<file path="config.mk">
export PLATFORM = asap7
export DESIGN_NAME = char_blitter
export DESIGN_NICKNAME = d
export VERILOG_FILES = /design/src/rtl/vdp_pkg.sv /design/src/rtl/blit_addr_gen.sv /design/src/rtl/char_blitter.sv
export SDC_FILE = /design/constraint.sdc
export NUM_CORES = 1
export LEC_CHECK = 0
export ABC_CLOCK_PERIOD_IN_PS = 560
export BUFFER_PORTS_ARGS = -buffer_cell BUFx2_ASAP7_75t_R
export CORE_ASPECT_RATIO = 1.4
export CORE_MARGIN = 1
export CORE_UTILIZATION = 60
export CORNER = BC
export CTS_CLUSTER_SIZE = 30
export DETAILED_ROUTE_END_ITERATION = 7
export GPL_ROUTABILITY_DRIVEN = 0
export GPL_TIMING_DRIVEN = 0
export PLACE_DENSITY_LB_ADDON = 0.1
export SLEW_MARGIN = 15
export SYNTH_ARGS = -nofsm -noshare
export SYNTH_HDL_FRONTEND = slang
export SYNTH_SLANG_ARGS = --single-unit
</file>
<file path="constraint.sdc">
# times in ps, capacitances in fF
create_clock -name CLOCK_50 -period 560 [get_ports CLOCK_50]
set_input_delay 84 -clock CLOCK_50 [delete_from_list [all_inputs] [get_ports CLOCK_50]]
set_output_delay 84 -clock CLOCK_50 [all_outputs]
set_load 3 [all_outputs]
</file>
<file path="src/rtl/vdp_pkg.sv">
// ---------------------------------------------------------------------------
// vdp_pkg
//   Shared types and geometry for the video display pipeline: framebuffer
//   size, character-cell grid, pixel format and the blitter state encoding.
//   Also provides a constant-multiply helper that expands into shift-add
//   logic, so address arithmetic never infers a hardware multiplier.
// ---------------------------------------------------------------------------
package vdp_pkg;

  localparam int FB_W      = 320;  // framebuffer width in pixels
  localparam int CELL_COLS = 40;   // character cells per line
  localparam int CELL_ROWS = 25;   // character cell lines
  localparam int DW        = 24;   // pixel width {R,G,B}
  localparam int AW        = 16;   // VRAM address width
  localparam int CAW       = 11;   // character ROM address width
  localparam int GLYPH_W   = 8;
  localparam int GLYPH_H   = 8;

  typedef logic [DW-1:0] pixel_t;

  typedef enum logic [2:0] {
    IDLE,
    CHECK,
    FETCH,
    LATCH,
    DRAW,
    DONE
  } blit_state_t;

  // x * k for a constant k, built from one shifted copy of x per set bit
  // of k. Result is truncated to AW bits.
  function automatic logic [AW-1:0] mul_const(input logic [AW-1:0] x,
                                              input int unsigned k);
    logic [AW-1:0] acc;
    acc = '0;
    for (int i = 0; i < AW; i++) begin
      if (k[i]) acc = acc + (x << i);
    end
    return acc;
  endfunction

endpackage

</file>
<file path="src/rtl/blit_addr_gen.sv">
// ---------------------------------------------------------------------------
// blit_addr_gen
//   Purely combinational VRAM address arithmetic for the character blitter.
//   Ports:
//     row_i, col_i  cell row/column of the incoming command
//     base_o        linear address of the cell's top-left pixel
//                   (row*GLYPH_H*FB_W + col*GLYPH_W)
//     base_i        registered cell base address
//     gr_i, px_i    glyph row and pixel within the cell
//     pix_adr_o     base_i + gr_i*FB_W + px_i
// ---------------------------------------------------------------------------
module blit_addr_gen
  import vdp_pkg::*;
(
  input  logic [4:0]    row_i,
  input  logic [5:0]    col_i,
  input  logic [AW-1:0] base_i,
  input  logic [2:0]    gr_i,
  input  logic [2:0]    px_i,
  output logic [AW-1:0] base_o,
  output logic [AW-1:0] pix_adr_o
);

  always_comb begin
    base_o    = mul_const(AW'(row_i), GLYPH_H * FB_W)
              + mul_const(AW'(col_i), GLYPH_W);
    pix_adr_o = base_i + mul_const(AW'(gr_i), FB_W) + AW'(px_i);
  end

endmodule

</file>
<file path="src/rtl/char_blitter.sv">
// ---------------------------------------------------------------------------
// char_blitter
//   Draws one 8x8 character cell per command into the framebuffer VRAM.
//   For each of the 8 glyph rows it reads the character ROM, then writes the
//   8 pixels of that row one per clock (fg for set bits, bg for clear bits).
//
//   Ports:
//     CLOCK_50, RESET_N        clock, asynchronous active-low reset
//     req_valid/req_ready      command handshake (ready only while idle)
//     req_char/col/row/fg/bg   command fields, sampled at accept only
//     crom_adr, crom_q         character ROM port ({code,glyph_row}), q valid
//                              the cycle after the address is presented
//     vram_wclk/wadr/d/we      VRAM write port
//     busy                     high from accept until back in IDLE
//     done                     one-cycle completion pulse
//     err                      pulses with done when col/row was out of range
//
//   Build option TRANSPARENT_BG_EN: when defined, clear glyph bits suppress
//   the write strobe so only foreground pixels land in VRAM (overlay mode).
//   Cycle timing is identical in both builds.
// ---------------------------------------------------------------------------
module char_blitter
  import vdp_pkg::*;
(
  input  logic           CLOCK_50,
  input  logic           RESET_N,
  input  logic           req_valid,
  output logic           req_ready,
  input  logic [7:0]     req_char,
  input  logic [5:0]     req_col,
  input  logic [4:0]     req_row,
  input  pixel_t         req_fg,
  input  pixel_t         req_bg,
  output logic [CAW-1:0] crom_adr,
  input  logic [7:0]     crom_q,
  output logic           vram_wclk,
  output logic [AW-1:0]  vram_wadr,
  output pixel_t         vram_d,
  output logic           vram_we,
  output logic           busy,
  output logic           done,
  output logic           err
);

  blit_state_t    state_q;
  logic [2:0]     gr_q;
  logic [2:0]     px_q;
  logic [7:0]     shift_q;
  logic [CAW-1:0] crom_adr_q;
  logic           vram_we_q;
  logic [AW-1:0]  vram_wadr_q;
  pixel_t         vram_d_q;
  logic           req_ready_q;
  logic           busy_q;
  logic           done_q;
  logic           err_q;

  // Command registers: data only, loaded at accept, no reset needed.
  logic [7:0]     code_q;
  pixel_t         fg_q;
  pixel_t         bg_q;
  logic [AW-1:0]  base_q;
  logic           oor_q;

  logic           accept;
  logic [2:0]     gr_d;
  logic [2:0]     px_d;
  logic [2:0]     px_sel;
  logic           draw_bit;
  logic           we_d;
  pixel_t         pix_d;
  logic [AW-1:0]  base_d;
  logic [AW-1:0]  pix_adr;

  assign vram_wclk = CLOCK_50;
  assign accept    = req_valid && req_ready_q;

  assign req_ready = req_ready_q;
  assign busy      = busy_q;
  assign done      = done_q;
  assign err       = err_q;
  assign crom_adr  = crom_adr_q;
  assign vram_we   = vram_we_q;
  assign vram_wadr = vram_wadr_q;
  assign vram_d    = vram_d_q;

  blit_addr_gen u_addr (
    .row_i     (req_row),
    .col_i     (req_col),
    .base_i    (base_q),
    .gr_i      (gr_q),
    .px_i      (px_sel),
    .base_o    (base_d),
    .pix_adr_o (pix_adr)
  );

  // The outputs are registered, so on each edge we prepare the pixel that
  // will be on the bus during the *next* cycle: pixel 0 of a row is set up
  // from crom_q while in LATCH, later pixels from the shift register.
  always_comb begin
    gr_d     = gr_q + 3'd1;
    px_d     = px_q + 3'd1;
    px_sel   = (state_q == DRAW) ? px_d : 3'd0;
    draw_bit = (state_q == LATCH) ? crom_q[7] : shift_q[7];
    pix_d    = draw_bit ? fg_q : bg_q;
`ifdef TRANSPARENT_BG_EN
    we_d     = draw_bit;
`else
    we_d     = 1'b1;
`endif
  end

  always_ff @(posedge CLOCK_50) begin
    if (accept) begin
      code_q <= req_char;
      fg_q   <= req_fg;
      bg_q   <= req_bg;
      base_q <= base_d;
      oor_q  <= (req_col >= 6'(CELL_COLS)) || (req_row >= 5'(CELL_ROWS));
    end
  end

  always_ff @(posedge CLOCK_50 or negedge RESET_N) begin
    if (!RESET_N) begin
      state_q     <= IDLE;
      gr_q        <= '0;
      px_q        <= '0;
      shift_q     <= '0;
      crom_adr_q  <= '0;
      vram_we_q   <= 1'b0;
      vram_wadr_q <= '0;
      vram_d_q    <= '0;
      req_ready_q <= 1'b1;
      busy_q      <= 1'b0;
      done_q      <= 1'b0;
      err_q       <= 1'b0;
    end else begin
      done_q <= 1'b0;
      err_q  <= 1'b0;
      case (state_q)
        IDLE: begin
          if (accept) begin
            state_q     <= CHECK;
            req_ready_q <= 1'b0;
            busy_q      <= 1'b1;
          end
        end

        CHECK: begin
          if (oor_q) begin
            state_q <= DONE;
            done_q  <= 1'b1;
            err_q   <= 1'b1;
          end else begin
            gr_q       <= 3'd0;
            crom_adr_q <= {code_q, 3'd0};
            state_q    <= FETCH;
          end
        end

        // ROM address is already on the port; wait for the read data.
        FETCH: state_q <= LATCH;

        LATCH: begin
          shift_q   <= {crom_q[6:0], 1'b0};
          px_q      <= 3'd0;
          vram_we_q <= we_d;
          if (we_d) begin
            vram_wadr_q <= pix_adr;
            vram_d_q    <= pix_d;
          end
          state_q <= DRAW;
        end

        DRAW: begin
          if (px_q == 3'd7) begin
            vram_we_q <= 1'b0;
            if (gr_q == 3'd7) begin
              state_q <= DONE;
              done_q  <= 1'b1;
            end else begin
              gr_q       <= gr_d;
              crom_adr_q <= {code_q, gr_d};
              state_q    <= FETCH;
            end
          end else begin
            px_q      <= px_d;
            shift_q   <= {shift_q[6:0], 1'b0};
            vram_we_q <= we_d;
            if (we_d) begin
              vram_wadr_q <= pix_adr;
              vram_d_q    <= pix_d;
            end
          end
        end

        DONE: begin
          state_q     <= IDLE;
          req_ready_q <= 1'b1;
          busy_q      <= 1'b0;
        end

        default: begin
          state_q     <= IDLE;
          req_ready_q <= 1'b1;
          busy_q      <= 1'b0;
          vram_we_q   <= 1'b0;
        end
      endcase
    end
  end

endmodule

</file>
==> qor.csv, run 1 <==
stage,metric,value,unit
status,status,"finished, final reports clean",
grt,vias in the first global route,6242,
routing,Iteration-0 DRC Markers,149,
routing,Detailed Route WL,1770,um
run,max cap viols,0,
routing,DR DRC count,0,
layout,Final Util,75.7,%
pwr,Int Power,0.685,mW
placement,DP HPWL,1360,um
timing,Final Max Slew Viols,0,
setup_path,slowest library cell on the worst path,BUFx4,
timing,Setup TNS Final,0,ps
timing,Clock Skew,4.07,ps
layout,Inserted Diodes,0,
yosys,synth top area cells,"DFFASRHQNx1, DFFHQNx1, AO21x1",
grt,first-pass GRT wire length,2830,um
grt,routing usage on M2,21.7,%
pwr,switch share,28.2,%
routing,DR vias/cell,6.36,
floorplan,Chip Height,16.5,um
placement,"Cell Area, Placed",105,um2
setup_path,CP endpoint kind,output pin,
placement,number of port buffers,133,
setup_path,CP cell instances,"BUFx4, BUFx4, BUFx2, BUFx2",
pwr,Leak,59.7,nW
floorplan,area of the die,203,um2
floorplan,I/O Pins,135,
routing,post-route ant nets,0,
routing,drt wl/cell,1.81,um
pwr,portion of total power attributed to sequential cells,40.4,%
timing,Final Hold Viols,0,
clock_tree,CTS Hold Bufs,0,
yosys,post-synthesis cell count,638,
yosys,Synth Warn #,1,
setup_path,critical path type,clock port to output pin,
yosys,"Seq/Total Area, Yosys",50.7,%
clock_tree,Worst-path clk slew,13,ps
timing,RSZ-0062 raised after global routing,no,
setup_path,Startpoint Class,clock port,
layout,Synth-to-Final Area Change,24.1,%
layout,design area,111,um2
setup_path,crit-path max FO,2,
setup_path,kind of cell adding the most delay to the critical path,buffers and inverters,
floorplan,Horiz. Die Dim,12.3,um
yosys,Yosys cell types,36,
grt,gr busiest metal,M3,
min_path,worst hold path class,input port to flop,
pwr,Peak VDD IR,4160,uV
layout,Final Non-Filler Cells,977,
clock_tree,post-cts repair resize count,0,
layout,Nets,942,
floorplan,Initial Util,61.0,%
clock_tree,setup bufs post-CTS,0,
placement,DP Cell Count,942,
timing,Rel. slew slack,31.4,%
grt,largest net degree at the start of global routing,67,
layout,FILL cells,786,
setup_path,worst stage delay on the critical path,17,ps
timing,WHS,17.1,ps
layout,most frequent cells in the layout,"BUFx2, INVx1, AO21x1",
layout,share of post-route cells with drive strength above 1,35.7,%
clock_tree,"Clk Latency, worst-skew pair",78,ps
grt,M3 Use GR,24.0,%
routing,Pre-antenna DRT Iters,4,
pwr,logic gate share of total power,16.9,%
pwr,power density over the cells,8580,nW/um2
clock_tree,CTS tree,done,
pwr,Switch Pwr,0.269,mW
timing,Setup-failing EPs final,0,
timing,worst slew pin tran,219,ps
setup_path,CP Buf/Inv Count,4,
routing,vias post-DR,6211,
pwr,clock network power share,42.7,%
yosys,post-synth top area share,27.9,%
grt,M4 capacity usage during global routing,3.93,%
setup_path,worst endpoint required time,476,ps
floorplan,CORE AREA,147,um2
yosys,syn avg cell area,0.140,um2
floorplan,Core Rows,53,
yosys,post-synthesis register bit count,136,
yosys,Mapped Area,89.6,um2
grt,Tot GR Track Use,11.1,%
grt,Congestion Overflow GR,0,
yosys,Synth area leader,DFFASRHQNx1,
setup_path,critical path arrival,343,ps
layout,"commonest non-fill, non-tap cell in the layout",BUFx2,
cell families after synthesis:
family	synth area share, %
AO/OA/AOI/OAI	20.5
XOR/XNOR	1.97
adder cells (fa/ha/maj)	1.51
buffers and inverters	8.66
flip-flops	50.7
other	0.0488
AND/OR/NAND/NOR	16.6
stage by stage:
| stage | worst slack [ps] | power, mW |
|---|---|---|
| detailed placement | 170 | 0.562 |
| global placement | 170 | 0.560 |
| CTS | 131 | 0.957 |
| finish | 133 | 0.954 |
| global route | 131 | 0.977 |
| floorplan | 182 | 0.514 |
worst reg2reg max path, stage by stage, from the launching register on:
cell and delay (ps):
DFFASRHQNx1 64, FAx1 61, AND2x2 23, FAx1 18
OR2x2 24, OA211x2 22, AO21x1 24, OR3x1 27
XOR2x2 26, AO21x1 14
cell usage after synthesis (all sizes together):
cell,instances
NAND2,51
NOR2,68
AO21,109
OA211,31
OA21,21
OAI21,4
XNOR2,3
OR3,11
OR2,4
AND4,2
AOI22,1
TIEHI,1
INV,95
AOI221,1
MAJ,1
BUF,38
AOI21,11
AND2,14
FA,6
AND3,13
XOR2,8
DFFHQN,70
OR4,1
AO32,6
NOR3,1
OR5,1
DFFASRHQN,66
final cells by class:
| class | count | area (um2) | share of cell area [%] |
|---|---|---|---|
| Multi-Input combinational cell | 368 | 36.3 | 32.7 |
| Clock inverter | 11 | 1.46 | 1.31 |
| Tap cell | 106 | 3.09 | 2.78 |
| Inverter | 95 | 4.17 | 3.75 |
| Tie cell | 66 | 2.89 | 2.60 |
| Timing Repair Buffer | 132 | 9.62 | 8.66 |
| Buffer | 38 | 3.59 | 3.23 |
| Clock buffer | 25 | 4.56 | 4.11 |
| Sequential cell | 136 | 45.4 | 40.9 |
path summary, 6_finish.rpt:
check | startpoint | end | slack (ps) | cells past startpoint
worst max-delay path | CLOCK_50 | vram_wclk | 133 | 4
worst min-delay path | req_fg[8] | fg_q[8] | 17 | 2
min in group asynchronous | RESET_N | crom_adr[8] | 48 | 1
worst max register to register | crom_adr[2] | vram_wadr[14] | 242 | 9
max in group asynchronous | RESET_N | req_ready | 425 | 1
worst min register to register | shift_q[6] | shift_q[6] | 40 | 1
power by group through the flow:
stage	logic [mW]	registers (mW)	clock network, mW
final	0.161	0.385	0.408
after global routing	0.168	0.387	0.422
after CTS	0.161	0.386	0.410
after detailed placement	0.161	0.393	0.00863
after global placement	0.159	0.392	0.00863
after floorplan	0.118	0.390	0.00566
routing by layer:
metal  share of wire [%]  wire (um)
M4                    10        180
M7                     0          0
M3                    53        935
M2                    32        560
M6                     0          0
M5                   5.1         90
flip-flops by register name, indices dropped and copies added, names as in the netlist, 2 cells and up:
| name | cells |
|---|---|
| crom_adr | 9 |
| vram_d | 24 |
| base_q | 13 |
| vram_wadr | 14 |
| gr_q | 2 |
| px_q | 2 |
| fg_q | 24 |
| shift_q | 7 |
| code_q | 8 |
| state_q | 3 |
| bg_q | 24 |
Power figures use the tool's default switching activity.
==> run 2, diff against run 1 <==
Settings changed: ABC_AREA set to 1, ABC_CLOCK_PERIOD_IN_PS 560 to 360, CORE_UTILIZATION 60 to 51.
Clock period 560 ps to 360 ps, I/O delays scaled along.
==> run 2 against run 1 <==
Count of clock-buffer cells in the layout down 3. Setup slack worse by 78 ps. Synthesized cell count up 6.4%. Critical path type is now flop to flop. Largest power group is now combinational cells.
==> qor.csv, run 2 <==
stage,metric,value,unit
status,status,"finished, final reports clean",
run,max cap viols,0,
floorplan,Horiz. Die Dim,13.3,um
setup_path,Worst Setup SP,crom_adr[2],
layout,area of the multi-input gates,38.3,um2
floorplan,CORE AREA,177,um2
timing,RSZ-0062 raised after global routing,no,
routing,Pre-antenna DRT Iters,3,
floorplan,Chip Height,17.9,um
setup_path,CP endpoint kind,flop,
routing,drt wl/cell,1.75,um
grt,first-pass GRT wire length,3210,um
yosys,simple-gate share of the synthesized area,19.4,%
routing,vias post-DR,6786,
floorplan,I/O Pins,135,
layout,"commonest non-fill, non-tap cell in the layout",BUFx2,
yosys,Synth Warn #,1,
timing,Max Fclk,3280,MHz
yosys,post-synth top area share,27.2,%
yosys,Main synth FF type,DFFHQNx1,
layout,Inserted Diodes,0,
clock_tree,CTS tree,done,
pwr,power density over the cells,28100,nW/um2
routing,post-route ant nets,0,
timing,period utilisation layout,84.7,%
routing,Detailed Route WL,1990,um
timing,Final Max Slew Viols,0,
layout,Nets,1090,
floorplan,area of the die,239,um2
yosys,Yosys cell types,32,
pwr,Tot Pwr,3.42,mW
placement,DP HPWL,1460,um
yosys,post-synthesis register bit count,136,
floorplan,Initial Util,52.0,%
layout,Final Non-Filler Cells,1135,
timing,Setup TNS Final,0,ps
timing,Final Hold Viols,0,
layout,Synth-to-Final Area Change,32.3,%
clock_tree,Worst-path clk slew,12,ps
yosys,post-synthesis cell count,679,
yosys,top post-synthesis cells by count,"NOR2x1, INVx1, AO21x1",
pwr,Peak VDD IR,11700,uV
yosys,post-synthesis compound-gate area fraction,19.2,%
yosys,synth top area cells,"DFFASRHQNx1, DFFHQNx1, NOR2x1",
setup_path,Startpoint Class,flop,
timing,Rel. slew slack,28.3,%
clock_tree,"Clk Latency, worst-skew pair",79,ps
grt,Tot GR Track Use,10.5,%
clock_tree,CTS Hold Bufs,102,
yosys,async set-reset flop share out of synthesis,48.5,%
setup_path,critical path type,flop to flop,
setup_path,crit-path max FO,4,
timing,Clock Skew,4.01,ps
yosys,"count leader, synth",NOR2x1,
yosys,XOR/XNOR share of the synthesized area,1.75,%
grt,Congestion Overflow GR,0,
min_path,worst hold path class,input port to flop,
yosys,syn avg cell area,0.135,um2
routing,DR vias/cell,5.98,
setup_path,Setup crit end,vram_wadr[13],
setup_path,r2r endpoint,vram_wadr[13],
min_path,Hold Path Stages,3,
setup_path,RR Startpoint,crom_adr[2],
placement,number of port buffers,134,
layout,design area,122,um2
yosys,largest family of logic cells by synthesized area,simple AND/OR/NAND/NOR gates,
timing,Setup-failing EPs final,0,
yosys,Synth area leader,DFFASRHQNx1,
clock_tree,setup bufs post-CTS,0,
placement,DP Cell Count,994,
layout,FILL cells,942,
grt,vias in the first global route,7005,
routing,DR DRC count,0,
setup_path,Register-to-Register Path Depth,9,
pwr,Leak,63.4,nW
routing,Iteration-0 DRC Markers,94,
yosys,"Seq/Total Area, Yosys",49.5,%
clock_tree,post-cts repair resize count,0,
setup_path,Reg2Reg Setup Slack,55,ps
grt,largest net degree at the start of global routing,67,
layout,most frequent cells in the layout,"BUFx2, NOR2x1, INVx1",
setup_path,worst endpoint required time,424,ps
timing,final worst path period need,305,ps
setup_path,critical path arrival,369,ps
timing,worst slew pin tran,229,ps
yosys,Mapped Area,91.9,um2
placement,"Cell Area, Placed",108,um2
floorplan,Core Rows,58,
layout,share of post-route cells with drive strength above 1,36.5,%
yosys,adder-cell share of the synthesized area,1.33,%
layout,FF+latch area,45.4,um2
layout,Final Util,68.8,%
-- run 2: how the worst min path moves through the flow --
stage,startpoint,to
2_1_floorplan,RESET_N,req_ready
3_3_place_gp,req_ready,req_ready
3_5_place_dp,req_ready,req_ready
4_1_cts,req_fg[21],fg_q[21]
5_1_grt,req_col[5],base_q[8]
6_report,req_col[5],base_q[8]
-- run 2: per-stage QoR --
step	setup slack (ps)	hold slack, ps
after global placement	68.2	38.2
after floorplan	81.6	28.2
final	55.1	2.65
after detailed placement	60.7	38.7
after CTS	54.2	0.166
after global routing	43.0	0.239
-- run 2: final cells by class --
cell class / count / share of cell area (%)
plain buffers: 37 / 2.66
clock buffers: 22 / 3.28
inverters: 110 / 4.01
tie cells: 66 / 2.38
clock inverters: 14 / 1.67
repair buffers: 239 / 14.3
flip-flops and latches: 136 / 37.4
multi-input cells: 395 / 31.5
well taps: 116 / 2.78
-- run 2: routing by layer --
metal	GRT usage (%)	routed length [um]
M7	0	0
M6	0	0
M5	4.11	93
M4	3.04	151
M3	23.2	1050
M2	21.0	692
-- run 2: logic make-up after synthesis --
kind of cell	after synthesis
buffers and inverters	147
other	1
adders and majority gates	6
and+or+nand+nor	198
AOI/OAI and AO/OA	181
xor gates and xnor gates	10
DFF	136
-- run 2: critical path: stages (launching register included) --
cell	delay [ps]
DFFASRHQNx1	50
FAx1	75
NAND2x1	30
INVx1	13
FAx1	26
NOR2x1	15
NAND3x1	21
AOI21x1	18
XOR2x2	28
AO21x1	13
-- run 2: power breakdown --
part           internal [mW]  switching [mW]
Clock                  0.336           0.277
Sequential              1.05           0.166
Combinational          0.705           0.883
Total                   2.09            1.33
==> run 3, diff against run 2 <==
Settings changed: ABC_CLOCK_PERIOD_IN_PS 360 to 300, CORE_UTILIZATION 51 to 56.
Clock period 360 ps to 300 ps, I/O delays scaled along.
==> run 3 against run 2 <==
Critical path depth unchanged. Global-route usage increased by 0.96 points. Critical path type unchanged. First-iteration DRC count increased by 11%. Core utilization increased by 10 points. Flip-flop and latch count unchanged. Sequential share of layout area decreased by 1.4 points. Critical endpoint unchanged.
==> qor.csv, run 3 (synthesis results as in run 2) <==
stage,metric,value,unit
placement,dpl ws,5.96,ps
routing,DR DRC count,0,
timing,Setup-failing EPs final,0,
timing,Clock Skew,5.32,ps
timing,Setup WS post-layout,5.14,ps
setup_path,critical path arrival,360,ps
placement,number of port buffers,134,
clock_tree,Worst-path clk slew,13,ps
placement,DP HPWL,1420,um
timing,Setup TNS Final,0,ps
routing,Detailed Route WL,2070,um
layout,Final Non-Filler Cells,1172,
floorplan,Horiz. Die Dim,12.8,um
floorplan,Initial Util,57.6,%
pwr,Peak VDD IR,13300,uV
floorplan,CORE AREA,160,um2
floorplan,I/O Pins,135,
routing,DR vias/cell,6.04,
layout,most frequent cells in the layout,"BUFx2, NOR2x1, INVx1",
pwr,logic gate share of total power,46.1,%
routing,Pre-antenna DRT Iters,4,
layout,Inserted Diodes,0,
grt,vias in the first global route,7178,
timing,worst slew pin tran,251,ps
grt,first-pass GRT wire length,3280,um
timing,final worst path period need,295,ps
floorplan,Core Rows,55,
pwr,Switch Pwr,1.63,mW
floorplan,area of the die,220,um2
grt,Tot GR Track Use,11.5,%
pwr,switch share,38.5,%
setup_path,CP endpoint kind,flop,
placement,"Cell Area, Placed",108,um2
pwr,Tot Pwr,4.24,mW
pwr,portion of total power attributed to sequential cells,34.4,%
routing,Iteration-0 DRC Markers,104,
timing,Final Max Slew Viols,0,
run,max cap viols,0,
setup_path,Startpoint Class,flop,
pwr,Int Power,2.61,mW
min_path,worst hold path class,input port to asynchronous set/reset pin,
timing,Final Hold Viols,0,
grt,largest net degree at the start of global routing,67,
layout,design area,126,um2
timing,Max Fclk,3390,MHz
setup_path,crit-path max FO,4,
routing,post-route ant nets,0,
setup_path,worst endpoint required time,365,ps
floorplan,Chip Height,17.2,um
pwr,power density over the cells,33600,nW/um2
layout,"commonest non-fill, non-tap cell in the layout",BUFx2,
timing,WHS,0.682,ps
routing,drt wl/cell,1.77,um
clock_tree,CTS tree,done,
timing,Rel. slew slack,21.4,%
setup_path,critical path type,flop to flop,
pwr,Leak,66.4,nW
status,status,"finished, final reports clean",
clock_tree,"Clk Latency, worst-skew pair",80,ps
layout,Final Util,79.0,%
placement,DP Cell Count,988,
layout,Synth-to-Final Area Change,37.3,%
pwr,clock network power share,19.5,%
timing,period utilisation layout,98.3,%
grt,Congestion Overflow GR,0,
layout,Nets,1133,
routing,vias post-DR,7081,
layout,share of post-route cells with drive strength above 1,39.1,%
-- run 3: repair_timing --
item,in CTS,in global routing
hold endpoints to repair,74,20
hold buffers,122,20
pin swaps,1,4
resized for setup,0,1
setup buffers,1,6
setup endpoints to repair,1,2
gates cloned,0,0
-- run 3: worst paths after layout --
kind                        startpoint             to  slack, ps  cells after the start
max                        crom_adr[2]  vram_wadr[13]          5                      9
min                            RESET_N     shift_q[4]        0.7                      1
max reg2reg                crom_adr[2]  vram_wadr[13]          5                      9
min reg2reg                  req_ready      req_ready         40                      1
max in group asynchronous      RESET_N      req_ready        201                      1
min in group CLOCK_50      req_char[4]      code_q[4]          2                      4
-- run 3: cell type report --
class,instances,area [um2]
flip-flops and latches,136,45.4
multi-input cells,395,38.3
fillers,758,33.5
repair buffers,282,20.7
inverters,110,4.87
clock buffers,24,4.65
plain buffers,37,3.25
well taps,110,3.21
tie cells,66,2.89
clock inverters,12,2.86
-- run 3: power groups by stage --
stage / Combinational (mW) / Clock (mW) / Sequential [mW]
2_1_floorplan: 1.54 / 0.0106 / 1.46
3_3_place_gp: 1.85 / 0.0161 / 1.47
3_5_place_dp: 1.87 / 0.0161 / 1.48
4_1_cts: 1.92 / 0.824 / 1.46
5_1_grt: 2.04 / 0.847 / 1.48
6_report: 1.96 / 0.825 / 1.46
-- run 3: worst max-delay path, cell delays in order (launching register included) --
cell and delay [ps]:
DFFASRHQNx1 50, FAx1 67, NAND2x1 28, INVx1 15, FAx1 26, NOR2x1 15
NAND3x1 20, AOI21x1 17, XOR2x2 28, AO21x1 13
-- run 3: routing by layer --
layer	track usage (%)	routed length, um	share of wire (%)
M7	0	0	0
M4	4.00	184	8.9
M2	22.3	665	32
M5	4.18	98	4.7
M3	25.3	1120	54
M6	0.0582	0	0
